<file path="src/rtl/des_pkg.sv">
// des_pkg: shared constants and helpers for the iterative DES engines.
//
// Bit numbering used throughout: vector bit k holds DES bit k+1, so every
// standard DES table (1-based, "output bit i takes input bit T[i]") maps
// directly onto out[i-1] = in[T[i]-1].
//
// Contents:
//   des_state_e            engine FSM state type
//   IP/FP/PC1/PC2/E/P      permutation index tables (1-based DES bit numbers)
//   SBOX[8][64]            S-box contents, index = {row[1:0], col[3:0]}
//   SHIFT_DEC / SHIFT_ENC  key-schedule rotation amounts indexed by round
//   des_ip .. des_p        permutation helpers
//   rot_dec / rot_enc      28-bit key-half rotations
package des_pkg;

    typedef enum logic [1:0] {
        StIdle,
        StRound,
        StDone
    } des_state_e;

    localparam int IP_TBL [64] = '{
        58, 50, 42, 34, 26, 18, 10, 2,
        60, 52, 44, 36, 28, 20, 12, 4,
        62, 54, 46, 38, 30, 22, 14, 6,
        64, 56, 48, 40, 32, 24, 16, 8,
        57, 49, 41, 33, 25, 17,  9, 1,
        59, 51, 43, 35, 27, 19, 11, 3,
        61, 53, 45, 37, 29, 21, 13, 5,
        63, 55, 47, 39, 31, 23, 15, 7
    };

    localparam int FP_TBL [64] = '{
        40, 8, 48, 16, 56, 24, 64, 32,
        39, 7, 47, 15, 55, 23, 63, 31,
        38, 6, 46, 14, 54, 22, 62, 30,
        37, 5, 45, 13, 53, 21, 61, 29,
        36, 4, 44, 12, 52, 20, 60, 28,
        35, 3, 43, 11, 51, 19, 59, 27,
        34, 2, 42, 10, 50, 18, 58, 26,
        33, 1, 41,  9, 49, 17, 57, 25
    };

    localparam int PC1_TBL [56] = '{
        57, 49, 41, 33, 25, 17,  9,
         1, 58, 50, 42, 34, 26, 18,
        10,  2, 59, 51, 43, 35, 27,
        19, 11,  3, 60, 52, 44, 36,
        63, 55, 47, 39, 31, 23, 15,
         7, 62, 54, 46, 38, 30, 22,
        14,  6, 61, 53, 45, 37, 29,
        21, 13,  5, 28, 20, 12,  4
    };

    localparam int PC2_TBL [48] = '{
        14, 17, 11, 24,  1,  5,
         3, 28, 15,  6, 21, 10,
        23, 19, 12,  4, 26,  8,
        16,  7, 27, 20, 13,  2,
        41, 52, 31, 37, 47, 55,
        30, 40, 51, 45, 33, 48,
        44, 49, 39, 56, 34, 53,
        46, 42, 50, 36, 29, 32
    };

    localparam int E_TBL [48] = '{
        32,  1,  2,  3,  4,  5,
         4,  5,  6,  7,  8,  9,
         8,  9, 10, 11, 12, 13,
        12, 13, 14, 15, 16, 17,
        16, 17, 18, 19, 20, 21,
        20, 21, 22, 23, 24, 25,
        24, 25, 26, 27, 28, 29,
        28, 29, 30, 31, 32,  1
    };

    localparam int P_TBL [32] = '{
        16,  7, 20, 21, 29, 12, 28, 17,
         1, 15, 23, 26,  5, 18, 31, 10,
         2,  8, 24, 14, 32, 27,  3,  9,
        19, 13, 30,  6, 22, 11,  4, 25
    };

    // Row-major: entry row*16 + col.
    localparam int unsigned SBOX [8][64] = '{
        '{14,  4, 13,  1,  2, 15, 11,  8,  3, 10,  6, 12,  5,  9,  0,  7,
           0, 15,  7,  4, 14,  2, 13,  1, 10,  6, 12, 11,  9,  5,  3,  8,
           4,  1, 14,  8, 13,  6,  2, 11, 15, 12,  9,  7,  3, 10,  5,  0,
          15, 12,  8,  2,  4,  9,  1,  7,  5, 11,  3, 14, 10,  0,  6, 13},
        '{15,  1,  8, 14,  6, 11,  3,  4,  9,  7,  2, 13, 12,  0,  5, 10,
           3, 13,  4,  7, 15,  2,  8, 14, 12,  0,  1, 10,  6,  9, 11,  5,
           0, 14,  7, 11, 10,  4, 13,  1,  5,  8, 12,  6,  9,  3,  2, 15,
          13,  8, 10,  1,  3, 15,  4,  2, 11,  6,  7, 12,  0,  5, 14,  9},
        '{10,  0,  9, 14,  6,  3, 15,  5,  1, 13, 12,  7, 11,  4,  2,  8,
          13,  7,  0,  9,  3,  4,  6, 10,  2,  8,  5, 14, 12, 11, 15,  1,
          13,  6,  4,  9,  8, 15,  3,  0, 11,  1,  2, 12,  5, 10, 14,  7,
           1, 10, 13,  0,  6,  9,  8,  7,  4, 15, 14,  3, 11,  5,  2, 12},
        '{ 7, 13, 14,  3,  0,  6,  9, 10,  1,  2,  8,  5, 11, 12,  4, 15,
          13,  8, 11,  5,  6, 15,  0,  3,  4,  7,  2, 12,  1, 10, 14,  9,
          10,  6,  9,  0, 12, 11,  7, 13, 15,  1,  3, 14,  5,  2,  8,  4,
           3, 15,  0,  6, 10,  1, 13,  8,  9,  4,  5, 11, 12,  7,  2, 14},
        '{ 2, 12,  4,  1,  7, 10, 11,  6,  8,  5,  3, 15, 13,  0, 14,  9,
          14, 11,  2, 12,  4,  7, 13,  1,  5,  0, 15, 10,  3,  9,  8,  6,
           4,  2,  1, 11, 10, 13,  7,  8, 15,  9, 12,  5,  6,  3,  0, 14,
          11,  8, 12,  7,  1, 14,  2, 13,  6, 15,  0,  9, 10,  4,  5,  3},
        '{12,  1, 10, 15,  9,  2,  6,  8,  0, 13,  3,  4, 14,  7,  5, 11,
          10, 15,  4,  2,  7, 12,  9,  5,  6,  1, 13, 14,  0, 11,  3,  8,
           9, 14, 15,  5,  2,  8, 12,  3,  7,  0,  4, 10,  1, 13, 11,  6,
           4,  3,  2, 12,  9,  5, 15, 10, 11, 14,  1,  7,  6,  0,  8, 13},
        '{ 4, 11,  2, 14, 15,  0,  8, 13,  3, 12,  9,  7,  5, 10,  6,  1,
          13,  0, 11,  7,  4,  9,  1, 10, 14,  3,  5, 12,  2, 15,  8,  6,
           1,  4, 11, 13, 12,  3,  7, 14, 10, 15,  6,  8,  0,  5,  9,  2,
           6, 11, 13,  8,  1,  4, 10,  7,  9,  5,  0, 15, 14,  2,  3, 12},
        '{13,  2,  8,  4,  6, 15, 11,  1, 10,  9,  3, 14,  5,  0, 12,  7,
           1, 15, 13,  8, 10,  3,  7,  4, 12,  5,  6, 11,  0, 14,  9,  2,
           7, 11,  4,  1,  9, 12, 14,  2,  0,  6, 10, 13, 15,  3,  5,  8,
           2,  1, 14,  7,  4, 10,  8, 13, 15, 12,  9,  0,  3,  5,  6, 11}
    };

    // Decrypt rotation applied after round n; the last round needs none.
    localparam int unsigned SHIFT_DEC [16] = '{1, 2, 2, 2, 2, 2, 2, 1, 2, 2, 2, 2, 2, 2, 1, 0};
    // Encrypt rotation applied before round n.
    localparam int unsigned SHIFT_ENC [16] = '{1, 1, 2, 2, 2, 2, 2, 2, 1, 2, 2, 2, 2, 2, 2, 1};

    function automatic logic [63:0] des_ip(input logic [63:0] x);
        logic [63:0] y;
        for (int i = 0; i < 64; i++) y[i] = x[IP_TBL[i] - 1];
        return y;
    endfunction

    function automatic logic [63:0] des_fp(input logic [63:0] x);
        logic [63:0] y;
        for (int i = 0; i < 64; i++) y[i] = x[FP_TBL[i] - 1];
        return y;
    endfunction

    function automatic logic [55:0] des_pc1(input logic [63:0] x);
        logic [55:0] y;
        for (int i = 0; i < 56; i++) y[i] = x[PC1_TBL[i] - 1];
        return y;
    endfunction

    function automatic logic [47:0] des_pc2(input logic [55:0] x);
        logic [47:0] y;
        for (int i = 0; i < 48; i++) y[i] = x[PC2_TBL[i] - 1];
        return y;
    endfunction

    function automatic logic [47:0] des_e(input logic [31:0] x);
        logic [47:0] y;
        for (int i = 0; i < 48; i++) y[i] = x[E_TBL[i] - 1];
        return y;
    endfunction

    function automatic logic [31:0] des_p(input logic [31:0] x);
        logic [31:0] y;
        for (int i = 0; i < 32; i++) y[i] = x[P_TBL[i] - 1];
        return y;
    endfunction

    // Decrypt direction: DES bit 28 wraps to DES bit 1 (vector rotates up).
    function automatic logic [27:0] rot_dec(input logic [27:0] x, input int unsigned n);
        case (n)
            1:       return {x[26:0], x[27]};
            2:       return {x[25:0], x[27:26]};
            default: return x;
        endcase
    endfunction

    // Encrypt direction: DES bit 1 wraps to DES bit 28 (vector rotates down).
    function automatic logic [27:0] rot_enc(input logic [27:0] x, input int unsigned n);
        case (n)
            1:       return {x[0], x[27:1]};
            2:       return {x[1:0], x[27:2]};
            default: return x;
        endcase
    endfunction

endpackage

</file>
<file path="src/rtl/des_f_function.sv">
// des_f_function: combinational DES round function f(R, K).
// E-expands R to 48 bits, XORs the subkey, substitutes through the eight
// S-boxes and applies P. Vector bit k = DES bit k+1 on every port.
//
// Ports:
//   r_i [31:0]  right half
//   k_i [47:0]  round subkey
//   f_o [31:0]  f(R, K)
module des_f_function
    import des_pkg::*;
(
    input  logic [31:0] r_i,
    input  logic [47:0] k_i,
    output logic [31:0] f_o
);

    logic [47:0] x;
    logic [31:0] s;
    logic [5:0]  idx;
    logic [3:0]  val;

    always_comb begin
        x   = des_e(r_i) ^ k_i;
        s   = '0;
        idx = '0;
        val = '0;
        for (int j = 0; j < 8; j++) begin
            // Row = outer bits (DES b1,b6), column = inner bits b2..b5.
            idx = {x[6*j], x[6*j+5], x[6*j+1], x[6*j+2], x[6*j+3], x[6*j+4]};
            val = 4'(SBOX[j][idx]);
            // S-box MSB is the lowest-numbered DES bit of the nibble.
            s[4*j]   = val[3];
            s[4*j+1] = val[2];
            s[4*j+2] = val[1];
            s[4*j+3] = val[0];
        end
        f_o = des_p(s);
    end

endmodule

</file>
<file path="src/rtl/des_decrypt_iter.sv">
// des_decrypt_iter: iterative DES decryption, one Feistel round per clock.
// A block accepted in IDLE runs 16 rounds with the key schedule walked
// backwards (K16 first); the plaintext is registered one cycle after the
// last round and held until the downstream handshake completes.
//
// Ports:
//   i_clk, i_rst_n      clock, asynchronous active-low reset
//   i_valid / o_ready   input handshake (o_ready high only in IDLE)
//   i_data  [63:0]      ciphertext, vector bit k = DES bit k+1
//   i_key   [63:0]      key incl. parity bits (parity ignored)
//   o_valid / i_ready   output handshake
//   o_data  [63:0]      plaintext
//   i_encrypt           only when DES_ENCRYPT_EN is defined: 1 selects
//                       encryption, sampled with the input handshake
module des_decrypt_iter
    import des_pkg::*;
#(
    parameter int unsigned ROUND_CNT_W = 4
) (
    input  logic        i_clk,
    input  logic        i_rst_n,
    input  logic        i_valid,
    output logic        o_ready,
    input  logic [63:0] i_data,
    input  logic [63:0] i_key,
    output logic        o_valid,
    input  logic        i_ready,
`ifdef DES_ENCRYPT_EN
    input  logic        i_encrypt,
`endif
    output logic [63:0] o_data
);

    localparam logic [ROUND_CNT_W-1:0] LastRound = ROUND_CNT_W'(15);

    des_state_e             state_q;
    logic [ROUND_CNT_W-1:0] cnt_q;
    logic [31:0]            l_q, r_q;
    logic [27:0]            c_q, d_q;
    logic                   o_valid_q;
    logic [63:0]            o_data_q;
`ifdef DES_ENCRYPT_EN
    logic                   enc_q;
`endif

    logic [63:0] ip_in;
    logic [55:0] pc1_key;
    logic [27:0] c_key, d_key, c_nxt, d_nxt;
    logic [47:0] subkey;
    logic [31:0] f_out;

    // PC1 never selects the parity bits.
    logic unused_key_parity;
    assign unused_key_parity = ^{i_key[63], i_key[55], i_key[47], i_key[39],
                                 i_key[31], i_key[23], i_key[15], i_key[7]};

    assign ip_in   = des_ip(i_data);
    assign pc1_key = des_pc1(i_key);

    // Decrypt uses C/D as stored and rotates afterwards; encrypt rotates
    // first and keeps the rotated halves.
    always_comb begin
        c_key = c_q;
        d_key = d_q;
        c_nxt = rot_dec(c_q, SHIFT_DEC[cnt_q]);
        d_nxt = rot_dec(d_q, SHIFT_DEC[cnt_q]);
`ifdef DES_ENCRYPT_EN
        if (enc_q) begin
            c_key = rot_enc(c_q, SHIFT_ENC[cnt_q]);
            d_key = rot_enc(d_q, SHIFT_ENC[cnt_q]);
            c_nxt = c_key;
            d_nxt = d_key;
        end
`endif
        subkey = des_pc2({d_key, c_key});
    end

    des_f_function u_f (
        .r_i (r_q),
        .k_i (subkey),
        .f_o (f_out)
    );

    always_ff @(posedge i_clk or negedge i_rst_n) begin
        if (!i_rst_n) begin
            state_q   <= StIdle;
            cnt_q     <= '0;
            l_q       <= '0;
            r_q       <= '0;
            c_q       <= '0;
            d_q       <= '0;
            o_valid_q <= 1'b0;
            o_data_q  <= '0;
`ifdef DES_ENCRYPT_EN
            enc_q     <= 1'b0;
`endif
        end else begin
            unique case (state_q)
                StIdle: begin
                    if (i_valid) begin
                        l_q     <= ip_in[31:0];
                        r_q     <= ip_in[63:32];
                        c_q     <= pc1_key[27:0];
                        d_q     <= pc1_key[55:28];
                        cnt_q   <= '0;
`ifdef DES_ENCRYPT_EN
                        enc_q   <= i_encrypt;
`endif
                        state_q <= StRound;
                    end
                end
                StRound: begin
                    l_q   <= r_q;
                    r_q   <= l_q ^ f_out;
                    c_q   <= c_nxt;
                    d_q   <= d_nxt;
                    // Wraps back to 0 after the last round.
                    cnt_q <= cnt_q + ROUND_CNT_W'(1);
                    if (cnt_q == LastRound) begin
                        state_q <= StDone;
                    end
                end
                StDone: begin
                    if (!o_valid_q) begin
                        // l_q/r_q hold L16/R16; preoutput is R16||L16.
                        o_data_q  <= des_fp({l_q, r_q});
                        o_valid_q <= 1'b1;
                    end else if (i_ready) begin
                        o_valid_q <= 1'b0;
                        state_q   <= StIdle;
                    end
                end
                default: state_q <= StIdle;
            endcase
        end
    end

    assign o_ready = (state_q == StIdle);
    assign o_valid = o_valid_q;
    assign o_data  = o_data_q;

endmodule
</file>
<file path="config.mk">
export PLATFORM = ihp-sg13g2
export DESIGN_NAME = des_decrypt_iter
export DESIGN_NICKNAME = d
export VERILOG_FILES = /design/src/rtl/des_pkg.sv /design/src/rtl/des_f_function.sv /design/src/rtl/des_decrypt_iter.sv
export SDC_FILE = /design/constraint.sdc
export NUM_CORES = 1
export LEC_CHECK = 0
export BUFFER_PORTS_ARGS = -buffer_cell sg13g2_buf_2
export CORE_ASPECT_RATIO = 0.7
export CORE_UTILIZATION = 64
export DETAILED_ROUTE_END_ITERATION = 8
export GPL_TIMING_DRIVEN = 0
export PLACE_DENSITY = 0.9
export SKIP_CTS_REPAIR_TIMING = 1
export SYNTH_ARGS = -nofsm -noshare
export SYNTH_HDL_FRONTEND = slang
export SYNTH_SLANG_ARGS = --single-unit
</file>
<file path="constraint.sdc">
create_clock -name i_clk -period 2.7 [get_ports i_clk]
set_input_delay 0 -clock i_clk [delete_from_list [all_inputs] [get_ports i_clk]]
set_output_delay 0 -clock i_clk [all_outputs]
set_load 0.03 [all_outputs]
</file>
==> metrics.md, run 1 <==
| Metric | Value |
|---|---|
| Status | finished, violations left |
| Failing checks | max-fanout violations |
| Initial DRT Pass Iterations | 6 |
| Vias in the first global route | 17.5k |
| Dpl cells | 2440 |
| RSZ-0062 raised after global routing | no |
| Cell area after synthesis | 28800 um2 |
| Wire per inst | between 30 and 40 um |
| Clock Sinks | 191 |
| GR Util Metal4 | 3.35% |
| Most frequent cells in the layout | buf_2 (334), buf_1 (282), o21ai_1 (224) |
| Initial DRC Count | roughly 3k |
| Hold Path Class | in2reg |
| Synth Instances | 2042 |
| Initial antenna violation count | 0 |
| Clk_skew | ~12 ps |
| Clk slew on worst S/H paths | 30 ps |
| Ant diodes | 0 |
| Most used cell, CP | buf_1 |
| I/O pin total | 198 |
| FP Rows | between 40 and 50 |
| GRT busiest layer | Metal2 |
| Post-DRT Antenna Nets | 0 |
| R2R cell count | 12 |
| Fmax | roughly 0.38 GHz |
| Post-synth top area cell | dfrbpq_1 |
| P&R area growth vs syn | 23.2% |
| First-pass GRT wire length | between 100 and 150 mm |
| Metal3 usage | 30.6% |
| Ranking of synthesized cells by area | dfrbpq_1 (33%), mux2_1 (9.1%), o21ai_1 (7.1%) |
| CP Launch Type | flip-flop |
| Yosys warning total | 1 |
| Crit end category | flip-flop |
| Drt drc | 0 |
| RR Startpoint | state_q[0] |
| Tap Cells | 0 |
| TritonCTS clock tree | done |
| Most common cell after layout, fill and taps aside | buf_2 |
| Initial core utilization | 65.5% |
| Root Buffer | buf_8 |
| Max-cap check violation count | 0 |
| Post-Route WL | 102 mm |
| Core area | 44000 um2 |
| CP max FO | 8 |
| Clock Latency Late Sink | 390 ps |
| Net count after synthesis | 2174 |
| Die H | roughly 210 um |
| Critical Path Stages | 12 |
| I/O Buffers | 189 |
| Setup TNS | 0 ps |
| Worst path buffer plus inverter count | 10 |
| Layout cell share with drive strength beyond 1 | 18.0% |
| Reg-to-reg endpoint | l_q[24] |
| Die X | about 290 um |
| Final setup vio count | 0 |
| Bufs on Longest Clock Path | 3 |
| R2r setup slk | 80 ps |
| Largest net degree at the start of global routing | 17 |
| CP Launch Point | state_q[0] |
| WL Metal2 | 37.7 mm |
| WP data required | ~3000 ps |
| Max incr delay on CP | 330 ps |
| Final Hold Vio Count | 0 |
| Max-Slew Margin vs Limit | 75.1% |
| Tightest Pin Transition | ~630 ps |
| Global Route Usage Sum | around a fifth |
| CP arrival | 2860 ps |
| Die area | 61300 um2 |
| Vias | 20.3k |
| CP Cell Sequence | buf_1 > buf_1 > o21ai_1 > buf_2 > buf_1 > buf_2 > buf_1 > buf_2 > buf_1 > buf_2 > buf_1 > o21ai_1 |
| Pins over their fanout limit | 1 |
| Vias per cell | 7.78 |
| Post-synth cell types | 32 |
| GPL Wtd Cong | 0.621 |
| Slowest CP cell | buf_1 |
| Seq/Total Area, Yosys | 32.5% |
| GR Layer Usage Metal2 | 40.8% |
| Crit-path leading delay family | buffers and inverters |
| Syn Area/Cell | about 14 um2 |
| Final min period | 2620 ps |
| GR Overflow Total | 0 |
| Pins over their slew limit | 0 |
| Seq cells post-synth | approximately 190 |
| Period utilisation layout | 96.9% |
| TritonCTS buffer count | 49 |
| Share of the synthesized area in the top cell type | between 30% and 40% |
| Post-Layout Cell Count | roughly 2.6k |
| WS Path Type | reg2reg |
| Worst Setup EP | l_q[24] |
| Routed wl Metal3 | 41.9 mm |
| Max H-tree Level | 5 |
| Dpl hpwl | 71.3 mm |
| Metal4 WL post-DR | approximately 18 mm |
| Post-synth top flop | dfrbpq_1 |
| Layout Nets | 2741 |
| Fillers | ~1.6k |
registers in the layout (all words and copies together) (netlist names):
signal   flops
cnt_q        4
d_key       28
r_q         32
o_data      64
o_valid      1
state_q      2
l_q         32
c_key       28
cell usage after synthesis, types with 58 or more instances:
cell      count
a21oi_1     179
a221oi_1     61
a22oi_1      62
buf_1        73
buf_2       145
buf_4        60
dfrbpq_1    191
mux2_1      145
nand2_1     219
nand3_1      71
nor2_1      116
nor2b_1      58
nor3_1       67
o21ai_1     224
xnor2_1      84
through the flow:
step | setup WS, ps | utilization (%) | hold slack (ps) | instance area (um2)
after global routing | 75.3 | 80.6 | 34.3 | 35500
after detailed placement | 291 | 72.8 | 216 | 32000
after global placement | 44.0 | 69.4 | 212 | 30500
final | 84.0 | 80.6 | 24.2 | 35500
after CTS | 278 | 76.2 | -195 | 33500
after floorplan | 1360 | - | 97.0 | 28800
layer usage:
layer | share of wire (%) | vias to the layer above
Metal3 | 41 | 2513
Metal1 | - | 8408
Metal4 | 17 | 343
Metal2 | 37 | 9033
Metal5 | 4.4 | -
worst min path at each step:
stage | start | end | depth (start not counted)
4_1_cts | i_data[25] | l_q[4] | 3
3_5_place_dp | i_data[18] | r_q[13] | 3
3_3_place_gp | i_data[63] | l_q[24] | 3
5_1_grt | i_data[60] | r_q[16] | 5
2_1_floorplan | i_rst_n | c_key[0] | 0
6_report | i_data[60] | r_q[16] | 5
final cells by class:
class | instances | area [um2] | area share [%]
clock inverters | 1 | 5.44 | 0.0154
flip-flops and latches | 191 | 9360 | 26.4
clock buffers | 49 | 1500 | 4.24
plain buffers | 295 | 3120 | 8.79
multi-input cells | 1533 | 16200 | 45.7
repair buffers | 516 | 5160 | 14.5
inverters | 23 | 125 | 0.353
logic make-up (layout without fill, tap and decap cells):
kind of cell    after synthesis  count (layout)  synth area share, %
compound gates              543             543                 18.9
xor+xnor                    138             138                 6.96
buf+inv                     318             884                 11.3
flops                       191             191                 32.5
mux                         145             145                 9.14
simple gates                707             707                 21.3
worst reg2reg max path, delay by kind of cell, from the launching register on:
kind                   cells  stage delay, ps
AO/OA/AOI/OAI              2             260
buffers and inverters     10            2020
flip-flops                 1             180
Power of run 1 is not shown: default switching activity piles up to over one toggle a cycle in this logic, so the estimate is an artifact.
==> run 2, diff against run 1 <==
PLACE_DENSITY = 0.87   (was 0.9)
==> run 2 against run 1 <==
The run still ends with max-fanout violations unresolved. Global-route usage down 0.16 points. Clock skew down 2.6 ps. Cell count down 0.15%. Worst setup slack better by 180 ps. Maximum frequency up 7.4%. Die area unchanged. Sequential share of layout area about the same. First-iteration DRC count down 19%. Final area down 0.18%. Critical path depth unchanged. Critical path type unchanged. Highest routed layer unchanged.
==> metrics.md, run 2 (synthesis results as in run 1) <==
| Metric | Value |
|---|---|
| Initial core utilization | 65.5% (unchanged) |
| I/O Buffers | 189 (unchanged) |
| Drt drc | 0 (unchanged) |
| Tap Cells | 0 (unchanged) |
| Largest net degree at the start of global routing | 17 (unchanged) |
| Period utilisation layout | 90.2% (-6.7 points) |
| Max H-tree Level | 5 (unchanged) |
| RSZ-0062 raised after global routing | no |
| Final setup vio count | 0 (unchanged) |
| Clk slew on worst S/H paths | 30 ps (about the same) |
| Most frequent cells in the layout | buf_2 (334), buf_1 (282), o21ai_1 (224) |
| P&R area growth vs syn | 22.9% |
| Layout cell share with drive strength beyond 1 | 18.0% (+0.028 points) |
| Die H | 212 um (unchanged) |
| GPL Wtd Cong | 0.598 (-3.8%) |
| TritonCTS buffer count | 49 (unchanged) |
| Die X | 289 um (unchanged) |
| CP max FO | 8 (unchanged) |
| Initial DRT Pass Iterations | 6 (unchanged) |
| CP arrival | 2680 ps (-180 ps) |
| Vias in the first global route | 17.5k (+0.38%) |
| Initial DRC Count | 2415 (-19%) |
| Initial antenna violation count | 0 (unchanged) |
| Most common cell after layout, fill and taps aside | buf_2 |
| Pins over their fanout limit | 1 (unchanged) |
| Dpl cells | 2440 (unchanged) |
| Fin Hold WS | 9.77 ps (-14.5 ps) |
| Root Buffer | buf_8 |
| Final min period | 2440 ps (-181 ps) |
| Placed Area | 32000 um2 (unchanged) |
| Ant diodes | 0 (unchanged) |
| I/O pin total | 198 (unchanged) |
| Bufs on Longest Clock Path | 3 (unchanged) |
| Global Route Usage Sum | 18.6% (-0.16 points) |
| Clock Sinks | 191 (unchanged) |
| WS Path Type | reg2reg |
| Design Area, Final | 35400 um2 (-0.18%) |
| Final Hold Vio Count | 0 (unchanged) |
| Vias | 19.7k (-2.8%) |
| Pins over their slew limit | 0 (unchanged) |
| CP Launch Type | flip-flop |
| Wire per inst | 37.2 um (-4.4%) |
| Max-cap check violation count | 0 (unchanged) |
| Post-DRT Antenna Nets | 0 (unchanged) |
| WP data required | 2940 ps (about the same) |
| Vias per cell | 7.57 (-2.7%) |
| First-pass GRT wire length | 132 mm (-0.32%) |
| Setup TNS | 0 ps (unchanged) |
| GR Overflow Total | 0 (unchanged) |
| Post-Layout Cell Count | 2604 (-0.15%) |
| Layout Nets | 2737 (-0.15%) |
| Failing checks | max-fanout violations |
| Clk_skew | 9.46 ps (-2.61 ps) |
| Max reg flops | 64 (unchanged) |
| Core area | 44000 um2 (unchanged) |
| TritonCTS clock tree | done |
| Fmax | 0.411 GHz (+7.4%) |
| Status | finished, violations left |
| Post-Route WL | 96.9 mm (-4.6%) |
| Max-Slew Margin vs Limit | 76.9% (+1.8 points) |
| Tightest Pin Transition | 579 ps (-46.3 ps) |
| Crit end category | flip-flop |
| Clock Latency Late Sink | 380 ps (about the same) |
| Die area | 61300 um2 (unchanged) |
| Hold Path Class | in2reg |
| Dpl hpwl | 70.6 mm (-1.0%) |
| FP Rows | 46 (unchanged) |
[run 2: cell types whose count changed in the layout (fill, tap and decap cells not counted)]
cell / delta
dlygate4sd3_1: -4
[run 2: area by class of cell]
type / instances / area, um2
multi-input combinational: 1533 / 16200
sequential: 191 / 9360
fill: 1631 / 8590
timing repair buffer: 512 / 5090
buffer: 295 / 3120
clock buffer: 49 / 1500
inverter: 23 / 125
clock inverter: 1 / 5.44
[run 2: metrics by stage]
| stage | util, % | setup WS, ps |
|---|---|---|
| floorplan | - | 1360 |
| global placement | 69.4 | 16.3 |
| detailed placement | 72.8 | 348 |
| CTS | 76.2 | 317 |
| global route | 80.5 | 181 |
| finish | 80.5 | 265 |
[run 2: final timing paths]
check | from | endpoint | slack, ps | cells after the start
worst max-delay path | state_q[0] | l_q[12] | 260 | 12
worst min-delay path | i_data[2] | r_q[15] | 10 | 5
worst max register to register | state_q[0] | l_q[12] | 260 | 12
worst min register to register | d_key[25] | d_key[25] | 300 | 2
max in group asynchronous | i_rst_n | c_key[17] | 1730 | 5
min in group asynchronous | i_rst_n | r_q[28] | 50 | 2
[run 2: critical path: stages, from the launching register on]
cell	delay (ps)
dfrbpq_1	170
buf_1	110
buf_1	180
o21ai_1	130
buf_2	110
buf_1	200
buf_2	150
buf_1	210
buf_2	160
buf_1	240
buf_2	200
buf_1	280
o21ai_1	140
[run 2: metal layers]
layer   track usage [%]  routed length [um]
Metal5             1.67                3550
Metal4             2.08               13000
Metal3             31.3               42400
Metal2             40.4               38000
Power of run 2 is left out for the same reason.
